### src/rtl/regfile_wb_arbiter.sv
// Register-file writeback arbiter: round-robin sharing of the single write port
// among NUM_REQ valid/ready requesters, one-stage registered write controls, and a
// 32-entry pending-write scoreboard for read-after-write hazard detection.
// Optional build macro: REGWB_LED_EN adds reg_led_o, the low byte of the last
// enabled write, for board debug.

// Per-requester lane: passes its request through only when granted, so the
// selected request is an OR of all lanes.
module regfile_wb_lane #(
  parameter int REG_W  = 5,
  parameter int DATA_W = 32
) (
  input  logic              sel,
  input  logic [REG_W-1:0]  reg_in,
  input  logic [DATA_W-1:0] data_in,
  output logic [REG_W-1:0]  reg_out,
  output logic [DATA_W-1:0] data_out
);
  assign reg_out  = sel ? reg_in  : '0;
  assign data_out = sel ? data_in : '0;
endmodule

module regfile_wb_arbiter #(
  parameter int NUM_REQ = 3,
  parameter int REG_W   = 5,
  parameter int DATA_W  = 32
) (
  input  logic                      clk,
  input  logic                      rst_n,
  input  logic [NUM_REQ-1:0]        req_valid,
  output logic [NUM_REQ-1:0]        req_ready,
  input  logic [NUM_REQ*REG_W-1:0]  req_reg,
  input  logic [NUM_REQ*DATA_W-1:0] req_data,
  input  logic                      issue_valid,
  input  logic [REG_W-1:0]          issue_reg,
  input  logic [REG_W-1:0]          rs_query,
  input  logic [REG_W-1:0]          rt_query,
  output logic                      hazard_o,
  output logic [31:0]               busy_o,
  output logic                      regwrite_ctrl,
  output logic [REG_W-1:0]          write_register,
  output logic [DATA_W-1:0]         write_data
`ifdef REGWB_LED_EN
  ,
  output logic [7:0]                reg_led_o
`endif
);
  localparam int PTR_W = $clog2(NUM_REQ);
  localparam logic [PTR_W-1:0] LAST = PTR_W'(NUM_REQ - 1);

  logic [PTR_W-1:0]                    ptr;
  logic [PTR_W-1:0]                    gidx;
  logic [PTR_W-1:0]                    cur;
  logic [NUM_REQ-1:0]                  grant;
  logic                                hs;
  logic [NUM_REQ-1:0][REG_W-1:0]       lane_reg;
  logic [NUM_REQ-1:0][DATA_W-1:0]      lane_data;
  logic [REG_W-1:0]                    sel_reg;
  logic [DATA_W-1:0]                   sel_data;
  logic [31:0]                         busy_q;
  logic [31:0]                         busy_d;

  // Round-robin search from the pointer, wrapping; first valid requester wins.
  // Nothing is granted while reset is asserted.
  always_comb begin
    grant = '0;
    gidx  = '0;
    hs    = 1'b0;
    cur   = ptr;
    if (rst_n) begin
      for (int k = 0; k < NUM_REQ; k++) begin
        if (!hs && req_valid[cur]) begin
          grant[cur] = 1'b1;
          gidx       = cur;
          hs         = 1'b1;
        end
        cur = (cur == LAST) ? '0 : cur + 1'b1;
      end
    end
  end

  assign req_ready = grant;

  for (genvar i = 0; i < NUM_REQ; i++) begin : g_lane
    regfile_wb_lane #(.REG_W(REG_W), .DATA_W(DATA_W)) u_lane (
      .sel      (grant[i]),
      .reg_in   (req_reg[i*REG_W +: REG_W]),
      .data_in  (req_data[i*DATA_W +: DATA_W]),
      .reg_out  (lane_reg[i]),
      .data_out (lane_data[i])
    );
  end

  // Grant is one-hot, so OR-ing the masked lanes selects the winner.
  always_comb begin
    sel_reg  = '0;
    sel_data = '0;
    for (int i = 0; i < NUM_REQ; i++) begin
      sel_reg  |= lane_reg[i];
      sel_data |= lane_data[i];
    end
  end

  // Pointer moves to the slot after the winner; holds when nothing completes.
  always_ff @(posedge clk or negedge rst_n) begin
    if (!rst_n)  ptr <= '0;
    else if (hs) ptr <= (gidx == LAST) ? '0 : gidx + 1'b1;
  end

  // Scoreboard next state: clear on writeback, then set on issue so a newer
  // producer of the same register keeps it busy. r0 is never busy.
  always_comb begin
    busy_d = busy_q;
    if (hs && sel_reg != '0)               busy_d[sel_reg]   = 1'b0;
    if (issue_valid && issue_reg != '0)    busy_d[issue_reg] = 1'b1;
    busy_d[0] = 1'b0;
  end

  // Scoreboard register.
  always_ff @(posedge clk or negedge rst_n) begin
    if (!rst_n) busy_q <= '0;
    else        busy_q <= busy_d;
  end

  assign busy_o   = busy_q;
  assign hazard_o = busy_q[rs_query] | busy_q[rt_query];

  // Registered write port; r0 writes are accepted but never enabled.
  always_ff @(posedge clk or negedge rst_n) begin
    if (!rst_n) begin
      regwrite_ctrl  <= 1'b0;
      write_register <= '0;
      write_data     <= '0;
    end else begin
      regwrite_ctrl <= hs && (sel_reg != '0);
      if (hs) begin
        write_register <= sel_reg;
        write_data     <= sel_data;
      end
    end
  end

`ifdef REGWB_LED_EN
  // Debug LEDs capture the low byte of each committed write.
  always_ff @(posedge clk or negedge rst_n) begin
    if (!rst_n)             reg_led_o <= '0;
    else if (regwrite_ctrl) reg_led_o <= write_data[7:0];
  end
`endif

endmodule
### config.mk
export PLATFORM = asap7
export DESIGN_NAME = regfile_wb_arbiter
export DESIGN_NICKNAME = d
export VERILOG_FILES = /design/src/rtl/regfile_wb_arbiter.sv
export SDC_FILE = /design/constraint.sdc
export NUM_CORES = 1
export LEC_CHECK = 0
export ABC_AREA = 0
export BUFFER_PORTS_ARGS = -buffer_cell BUFx2_ASAP7_75t_R
export CAP_MARGIN = 20
export CORE_MARGIN = 1
export CORE_UTILIZATION = 35
export CORNER = TC
export CTS_CLUSTER_SIZE = 30
export DETAILED_ROUTE_END_ITERATION = 8
export SYNTH_ARGS = -nofsm -noshare
export SYNTH_HDL_FRONTEND = slang
export SYNTH_SLANG_ARGS = --single-unit
export TNS_END_PERCENT = 100
### constraint.sdc
# times in ps, capacitances in fF
create_clock -name clk -period 620 [get_ports clk]
set_clock_uncertainty 15 [all_clocks]
set_input_delay 62 -clock clk [delete_from_list [all_inputs] [get_ports clk]]
set_output_delay 62 -clock clk [all_outputs]
set_load 1 [all_outputs]
==> summary.md, run 1 <==
| Metric | Value |
|---|---|
| Outcome | complete, no violations |
| Core area | 190 sq um |
| Most frequent cell after synthesis | INVx1 |
| Die Span X | 15.9 microns |
| Detailed Route WL | 1980 microns |
| Sequential Power Share | 38.0% |
| Startpoint Class | flop |
| DRC viols | 0 |
| Clk slew on worst S/H paths | 23 ps |
| Tcrit/Tclk final | 69.2% |
| Placed Area | 84.4 sq um |
| Worst-path fanout max | 38 |
| Number of max-cap violations | 0 |
| Async SR Flop Fraction | 100% |
| Setup CP Type | reg -> reg |
| Pwr dens | 5500 nW/um^2 |
| Final Cell Area | 86.3 sq um |
| M4 wire length | 322 microns |
| CTS tree | built |
| ANT cells | 0 |
| Syn Inst Count | 492 |
| Max_slew headroom | 34.5% |
| Largest net degree at the start of global routing | 70 |
| Avg Cell Area, Syn | 0.137 sq um |
| Vias/cell | 7.48 |
| Combinational fraction of design power | 40.7% |
| Critical Path End Type | flop |
| HPWL after detailed placement | 1540 microns |
| Smallest hold slack | 6.72 ps |
| Top_reg_cell synth | DFFASRHQNx1 |
| Final Slew Violations | 0 |
| Sw frac | 34.4% |
| Vias in the first global route | 5894 |
| WP data arrival | 460 ps |
| Critical-path cell list | OA21x2 > OA211x2 > AND2x2 > AOI221x1 > OR5x1 > AO32x1 |
| #FFs+latches synth | 71 |
| Tmin final | 429 ps |
| Layout cell share with drive strength beyond 1 | 41.9% |
| Gr usage total | 9.52% |
| M2 wire length | 686 microns |
| DR WL M3 | 866 microns |
| Post-DRT Antenna Nets | 0 |
| Fin cells | 840 |
| Synth area leaders | DFFASRHQNx1 40%, INVx1 5.6%, OR5x1 5.6%, AO32x1 5.4%, OA211x2 4.7% |
| Share of Yosys cell area claimed by the top area cell type | 40.1% |
| PortBufs | 204 |
| Worst path max stage delay | 87 ps |
| Clock Tree Buf Depth | 2 |
| Worst path required time | 650 ps |
| Area growth syn-to-layout | 28.5% |
| Routed len/inst | 2.36 microns |
| CTS root buf | BUFx4 |
| Seq/Total Area, Yosys | 40.1% |
| Internal power | 0.000311 W |
| Design Power | 0.000475 W |
| H-tree depth | 3 |
| Later-pin clock latency in the skew report | 61 ps |
| First-pass GRT wire length | 3010 microns |
| Unrepaired setup endpoints after global routing | no |
| Cell at the slowest stage of the critical path | DFFASRHQNx1 |
| Clock share of power | 21.2% |
| Final GP Congestion | 0.592 |
| Fillers | 1026 |
| Cell taking the most area after synthesis | DFFASRHQNx1 |
| Grt total ovfl | 0 |
| Placed cells | 823 |
| Initial DRC Count | 290 |
| Initial Util | 35.3% |
| Yosys warnings | 1 |
| Worst-margin pin slew | 210 ps |
| Most frequent cells after synthesis | 86 x INVx1, 71 x DFFASRHQNx1, 38 x BUFx2 |
| HP Class | in -> reg |
| Io pins | 206 |
| Die Area | 251 sq um |
| TNS Setup | 0 ps |
| Drt pass-1 iters | 4 |
| Die Y | 15.9 microns |
| # rows | 51 |
| CTS Sinks | 71 |
| Post-CTS Setup Repair Bufs | 0 |
| CTS Buf Count | 9 |
| Layout Nets | 865 |
| Mapped cell area | 67.2 sq um |
| Via count | 6280 |
| Max IR drop VDD | 1240 uV |
| Psw | 0.000164 W |
| # setup viols final | 0 |
| Pleak | 54.8 nW |
| Fmax | 2330 MHz |
| Synth unique cells | 26 |
| Final hold violation count | 0 |
worst max-delay path: cells and delay by family (launching register included):
kind	cells	cell delay, ps
compound gates	4	215
simple gates	2	93
flops	1	87
cell families after synthesis:
family | count (synthesis) | share of synthesized area [%]
other | 2 | 0.130
AOI/OAI and AO/OA | 174 | 32.1
and+or+nand+nor | 109 | 16.0
DFF | 71 | 40.1
buffers and inverters | 136 | 11.8
area by class of cell:
| class | count | area, sq um | area share [%] |
|---|---|---|---|
| clock buffers | 15 | 1.82 | 2.11 |
| tie cells | 72 | 3.15 | 3.65 |
| multi-input cells | 283 | 32.3 | 37.4 |
| clock inverters | 1 | 0.0875 | 0.101 |
| well taps | 102 | 2.97 | 3.44 |
| flip-flops and latches | 71 | 26.9 | 31.2 |
| repair buffers | 209 | 15.3 | 17.7 |
| inverters | 87 | 3.82 | 4.42 |
layout by cell type (no fill, tap or decap), drive strengths merged:
cell / count
AND2: 17
AND3: 8
AND4: 5
AO21: 33
AO22: 16
AO221: 23
AO222: 16
AO32: 31
AOI21: 2
AOI221: 7
BUF: 224
DFFASRHQN: 71
INV: 88
NAND2: 27
NOR2: 4
OA21: 19
OA211: 27
OR3: 16
OR5: 32
TIEHI: 71
TIELO: 1
routing by layer:
metal  share of wire (%)  track usage, %
M2                    35            20.2
M3                    44            17.5
M4                    16            5.69
M5                   5.3            3.80
M6                     0               0
M7                     0               0
registers in the layout, indices dropped and copies added, names as in the netlist:
signal / flops
write_data: 32
ptr: 2
write_register: 5
busy_o: 31
regwrite_ctrl: 1
worst paths after layout:
kind	from	endpoint	slack, ps	depth (start not counted)
setup / recovery	ptr[0]	busy_o[23]	191	6
min in group asynchronous	rst_n	busy_o[26]	13	2
setup reg to reg	ptr[0]	busy_o[23]	191	6
hold / removal	req_data[58]	write_data[26]	7	2
hold reg to reg	write_register[0]	write_register[0]	55	2
max in group asynchronous	rst_n	busy_o[2]	429	3
power groups by stage:
stage	clock, W	combinational [W]	sequential [W]
global placement	0	0.000192	0.000184
floorplan	0	0.000129	0.000180
CTS	0.000102	0.000195	0.000181
finish	0.000101	0.000194	0.000181
global route	0.000107	0.000205	0.000183
detailed placement	0	0.000194	0.000184
timing repair:
item	CTS	global route
endpoints found under the hold margin	18	0
hold buffers	1	0
resized for setup	0	0
stage by stage:
stage	worst slack, ps	util, %
after global routing	177	45.4
after CTS	192	45.4
after floorplan	269	-
final	191	45.4
after global placement	175	44.3
after detailed placement	168	44.3
Power figures use the tool's default switching activity.
==> run 2, diff against run 1 <==
==> constraint.sdc (replaced) <==
# times in ps, capacitances in fF
create_clock -name clk -period 390 [get_ports clk]
set_clock_uncertainty 15 [all_clocks]
set_input_delay 39 -clock clk [delete_from_list [all_inputs] [get_ports clk]]
set_output_delay 39 -clock clk [all_outputs]
set_load 1 [all_outputs]
==> run 2 against run 1 <==
  * Sequential power grew 58%
  * Critical endpoint is now req_ready[0]
  * Register-to-register slack got worse by 160 ps
  * Combinational power is 68% higher
  * Total power is 61% higher
  * Via count grew 1.1%
  * The flow now finishes with violations (hold timing)
  * Global-route usage shrank 0.16 points
  * Hold slack lost 9.7 ps
==> summary.md, run 2 (same netlist as run 1, synthesis figures left out) <==
| Metric | Value |
|---|---|
| Outcome | finished with violations |
| Violated checks | hold timing |
| Detailed Route WL | 1990 microns (+0.30%) |
| Gr usage total | 9.36% (-0.16 points) |
| Vias in the first global route | 5981 (+1.5%) |
| Clock Tree Buf Depth | 2 (unchanged) |
| First-pass GRT wire length | 2990 microns (-0.76%) |
| Layout Nets | 907 (+4.9%) |
| Fmax | 2660 MHz |
| CTS Buf Count | 9 (unchanged) |
| CTS root buf | BUFx4 |
| Grt total ovfl | 0 (unchanged) |
| Tcrit/Tclk final | 96.5% |
| Worst path max stage delay | 64 ps (-24 ps) |
| TNS Setup | 0 ps (unchanged) |
| Area growth syn-to-layout | 33.3% |
| Max reg flops | 32 (unchanged) |
| Routed len/inst | 2.25 microns (-4.4%) |
| Tmin final | 376 ps |
| Instance count on the critical path | 6 (unchanged) |
| PortBufs | 204 (unchanged) |
| Initial DRC Count | 242 (-17%) |
| Layout cell share with drive strength beyond 1 | 45.1% (+3.2 points) |
| # setup viols final | 0 (unchanged) |
| Pwr dens | 8540 nW/um^2 (+55%) |
| Final Slew Violations | 0 (unchanged) |
| CTS Sinks | 71 (unchanged) |
| Cell at the slowest stage of the critical path | DFFASRHQNx1 |
| Smallest hold slack | -2.96 ps (-9.68 ps) |
| HPWL after detailed placement | 1550 microns (+0.61%) |
| Core area | 190 sq um (unchanged) |
| Largest net degree at the start of global routing | 49 (-30%) |
| Top delay family on crit path | buffers and inverters |
| CP bufs+invs | 4 (+4) |
| Largest Register | write_data |
| Placed cells | 834 (+1.3%) |
| Max IR drop VDD | 2440 uV (+97%) |
| Max_slew headroom | 55.6% (+21 points) |
| Clk slew on worst S/H paths | 21 ps (-2 ps) |
| # rows | 51 (unchanged) |
| Fillers | 1046 (+1.9%) |
| Number of max-cap violations | 0 (unchanged) |
| Cell depth of the worst flop-to-flop path | 7 (+1) |
| CP startpoint | ptr[0] |
| Worst-path fanout max | 34 (-11%) |
| Critical-path cell list | BUFx3 > INVx2 > OR3x1 > AND4x2 > BUFx4f > BUFx2 |
| Later-pin clock latency in the skew report | 61 ps (about the same) |
| WP data arrival | 322 ps (-137 ps) |
| Startpoint Class | flop |
| Via count | 6346 (+1.1%) |
| Multi-input gate area | 32.3 sq um (about the same) |
| Unrepaired setup endpoints after global routing | no |
| Fin cells | 881 (+4.9%) |
| Most common cell after layout, fill and taps aside | BUFx2 |
| Final hold violation count | 7 (+7) |
| Worst path required time | 336 ps (-314 ps) |
| CTS tree | built |
| Setup slack, reg-to-reg | 32 ps (-159 ps) |
| Worst setup path endpoint | req_ready[0] |
| Worst-margin pin slew | 142 ps (-67.6 ps) |
| Initial Util | 35.3% (unchanged) |
| Io pins | 206 (unchanged) |
| FF-to-FF End | busy_o[10] |
| Drt pass-1 iters | 5 (+1) |
| HP Class | in -> async |
| Register area | 26.9 sq um (unchanged) |
| Reg2reg start | ptr[0] |
| Setup CP Type | reg -> out |
| Die Span X | 15.9 microns (unchanged) |
| Die Y | 15.9 microns (unchanged) |
| Commonest cells after routing, fill and taps aside | 238 x BUFx2, 86 x INVx1, 71 x DFFASRHQNx1, 71 x TIEHIx1, 33 x AO21x1 |
| Critical Path End Type | output port |
| Vias/cell | 7.20 (-3.7%) |
| H-tree depth | 3 (unchanged) |
| Pleak | 58.5 nW (+6.7%) |
| DRC viols | 0 (unchanged) |
| Die Area | 251 sq um (unchanged) |
| Final GP Congestion | 0.601 (+1.5%) |
| Post-DRT Antenna Nets | 0 (unchanged) |
| ANT cells | 0 (unchanged) |
## run 2: layout make-up
class | instances | area share [%]
inverters | 87 | 4.27
flip-flops and latches | 71 | 30.1
clock inverters | 1 | 0.114
well taps | 102 | 3.32
multi-input cells | 283 | 36.1
tie cells | 72 | 3.52
repair buffers | 251 | 20.8
clock buffers | 14 | 1.87
## run 2: through the flow
stage | worst slack, ps | area [sq um] | hold WS (ps) | total power (W) | utilization, %
6_report | 13.7 | 89.5 | -2.96 | 0.000764 | 47.0
5_1_grt | 1.96 | 89.5 | 1.34 | 0.000794 | 47.0
2_1_floorplan | 38.5 | 70.2 | 2.84 | 0.000492 | -
4_1_cts | 14.4 | 89.5 | 3.10 | 0.000769 | 47.0
3_3_place_gp | 31.5 | 85.4 | 54.3 | 0.000602 | 44.9
3_5_place_dp | 23.1 | 85.4 | 54.4 | 0.000605 | 44.9
## run 2: per-layer routing
metal  part of all wire (%)  GRT usage [%]  vias to the layer above  wire length [microns]
M6                        0              0                        0                      0
M1                        -              -                     2351                      -
M5                      5.2           3.60                        0                    104
M3                       44           17.3                      521                    875
M7                        0              0                        -                      0
M2                       35           19.9                     3384                    695
M4                       16           5.53                       90                    310
## run 2: repair_timing
item | 4_1_cts | 5_1_grt
hold buffers | 32 | 0
setup buffers | 0 | 0
hold endpoints to repair | 16 | 0
setup endpoints to repair | 1 | 0
resized for setup | 2 | 0
## run 2: worst min-delay path by stage
stage                       startpoint             end  slack, ps  cells past startpoint
after floorplan                  rst_n      busy_o[10]          3                      0
after global placement    req_data[52]  write_data[20]         54                      2
after detailed placement  req_data[47]  write_data[15]         54                      2
after CTS                        rst_n  write_data[15]          3                      2
after global routing             rst_n  write_data[16]          1                      2
final                            rst_n          ptr[1]         -3                      2
## run 2: where the power goes
part | switching (W) | internal (W) | total, W
Clock | 0.0000735 | 0.0000800 | 0.000154
Sequential | 0.0000298 | 0.000256 | 0.000286
Combinational | 0.000158 | 0.000167 | 0.000325
Total | 0.000261 | 0.000503 | 0.000764
==> run 3, diff against run 2 <==
--- a/config.mk
+++ b/config.mk
@@ -13,6 +13,8 @@
 export CORNER = TC
 export CTS_CLUSTER_SIZE = 30
 export DETAILED_ROUTE_END_ITERATION = 8
+export GPL_ROUTABILITY_DRIVEN = 0
+export HOLD_SLACK_MARGIN = 8.0
 export SYNTH_ARGS = -nofsm -noshare
 export SYNTH_HDL_FRONTEND = slang
 export SYNTH_SLANG_ARGS = --single-unit
==> run 3 against run 2 <==
  * Largest cell class unchanged
  * Largest power group unchanged
  * Hold slack better by 14 ps
  * Global-route usage is 0.18 points higher
  * Total power is 1.5% higher
  * Register-to-register slack hardly changed
  * First-iteration DRC count is 7.9% higher
  * Die area stayed put
  * Final cell count is 5.9% higher
  * Core utilization is 2.0 points higher
  * The flow now finishes without violations
  * Critical path type unchanged
  * Via count is 3.3% higher
  * Sequential power hardly changed
  * Highest routed layer unchanged
==> summary.md, run 3 (same netlist as run 1, synthesis figures left out) <==
| Metric | Value |
|---|---|
| Max IR drop VDD | 2440 uV (-0.14%) |
| Max_slew headroom | 55.7% (about the same) |
| H-tree depth | 3 (unchanged) |
| First-pass GRT wire length | 3050 microns (+2.1%) |
| # setup viols final | 0 (unchanged) |
| Clock Tree Buf Depth | 2 (unchanged) |
| ANT cells | 0 (unchanged) |
| Most common cell after layout, fill and taps aside | BUFx2 |
| Reg2reg start | ptr[0] |
| Initial DRC Count | 261 (+7.9%) |
| Fillers | 1042 (-0.38%) |
| # rows | 51 (unchanged) |
| Final hold violation count | 0 (-7) |
| Number of max-cap violations | 0 (unchanged) |
| Pwr dens | 8310 nW/um^2 (-2.6%) |
| CTS root buf | BUFx4 |
| M4 wire length | 311 microns (+0.32%) |
| Core area | 190 sq um (unchanged) |
| Clk slew on worst S/H paths | 23 ps (+2 ps) |
| Vias/cell | 7.02 (-2.5%) |
| Setup CP Type | reg -> out |
| Post-DRT Antenna Nets | 0 (unchanged) |
| Drt pass-1 iters | 4 (-1) |
| Tmin final | 376 ps (-0.633 ps) |
| Die Y | 15.9 microns (unchanged) |
| Layout cell share with drive strength beyond 1 | 48.5% (+3.4 points) |
| Area growth syn-to-layout | 38.9% |
| Cell depth of the worst flop-to-flop path | 7 (unchanged) |
| Design Power | 0.000776 W (+1.5%) |
| Commonest cells after routing, fill and taps aside | 290 x BUFx2, 86 x INVx1, 71 x DFFASRHQNx1, 71 x TIEHIx1, 33 x AO21x1 |
| CTS tree | built |
| Grt total ovfl | 0 (unchanged) |
| Hold Crit Depth | 3 |
| HP Class | in -> reg |
| Largest net degree at the start of global routing | 49 (unchanged) |
| Smallest hold slack | 11.4 ps (+14.3 ps) |
| WP data arrival | 322 ps (about the same) |
| Pleak | 62.2 nW (+6.3%) |
| Post-CTS Setup Repair Bufs | 0 (unchanged) |
| FF-to-FF End | busy_o[10] |
| DR WL M3 | 928 microns (+6.1%) |
| Die Span X | 15.9 microns (unchanged) |
| Layout Nets | 959 (+5.7%) |
| Startpoint Class | flop |
| Hold Path Sink | write_data[0] |
| Later-pin clock latency in the skew report | 61 ps (about the same) |
| Routed len/inst | 2.17 microns (-3.9%) |
| Via count | 6554 (+3.3%) |
| Unrepaired setup endpoints after global routing | no |
| Largest Register | write_data |
| Register area | 26.9 sq um (unchanged) |
| TNS Setup | 0 ps (unchanged) |
| Worst-path fanout max | 34 (unchanged) |
| Initial Util | 35.3% (unchanged) |
| Worst path required time | 336 ps (about the same) |
| Multi-input gate area | 32.3 sq um (unchanged) |
| Tcrit/Tclk final | 96.3% (-0.16 points) |
| CTS Buf Count | 9 (unchanged) |
| Setup slack, reg-to-reg | 32 ps (about the same) |
| Die Area | 251 sq um (unchanged) |
| CTS Sinks | 71 (unchanged) |
| Max reg flops | 32 (unchanged) |
| Final Slew Violations | 0 (unchanged) |
| Outcome | complete, no violations |
| Vias in the first global route | 6181 (+3.3%) |
| Detailed Route WL | 2020 microns (+1.8%) |
| HPWL after detailed placement | 1550 microns (unchanged) |
| Gr usage total | 9.54% (+0.18 points) |
| Critical Path End Type | output port |
| Io pins | 206 (unchanged) |
| Fmax | 2660 MHz (+0.17%) |
| Min-delay src | req_data[64] |
| DRC viols | 0 (unchanged) |
| Worst-margin pin slew | 142 ps (-0.0775 ps) |
| PortBufs | 204 (unchanged) |
| M2 wire length | 687 microns (-1.2%) |
## run 3: area by class of cell
| type | count | share of cell area [%] |
|---|---|---|
| flip-flops and latches | 71 | 28.8 |
| well taps | 102 | 3.19 |
| clock buffers | 14 | 1.80 |
| tie cells | 72 | 3.37 |
| clock inverters | 1 | 0.109 |
| repair buffers | 303 | 24.0 |
| inverters | 87 | 4.09 |
| multi-input cells | 283 | 34.6 |
## run 3: per-layer routing
layer	global-route usage [%]	part of all wire [%]
M2	19.9	34
M5	3.32	4.7
M6	0	0
M4	5.47	15
M3	18.4	46
M7	0	0
## run 3: timing repair
item                                    in CTS  in global routing
endpoints found under the setup margin       1                  0
hold buffers                                68                 16
gates resized for setup                      2                  0
endpoints found under the hold margin      122                 11
## run 3: metrics by stage
step	std cells	util, %	cell area (sq um)	setup WS, ps
after floorplan	562	-	70.2	38.5
after global routing	933	49.0	93.3	1.89
after global placement	834	44.9	85.4	31.5
after CTS	917	48.4	92.2	14.4
final	933	49.0	93.3	14.3
after detailed placement	834	44.9	85.4	23.1
## run 3: critical path, stage by stage (launching register included)
cell	delay, ps
DFFASRHQNx1	63
BUFx3	30
INVx2	10
OR3x1	16
AND4x2	56
BUFx4f	45
BUFx2	31
## run 3: worst max path at each step
stage | slack [ps] | start | endpoint
floorplan | 39 | ptr[0] | busy_o[17]
global placement | 31 | ptr[0] | busy_o[8]
detailed placement | 23 | ptr[0] | busy_o[28]
CTS | 14 | ptr[0] | req_ready[0]
global route | 2 | ptr[0] | req_ready[0]
finish | 14 | ptr[0] | req_ready[0]
## run 3: power by group
group          switching (W)  leakage, nW  internal, W  total, W
registers          0.0000298         12.3     0.000256  0.000286
logic               0.000161         47.6     0.000176  0.000336
clock network      0.0000734         2.26    0.0000800  0.000153
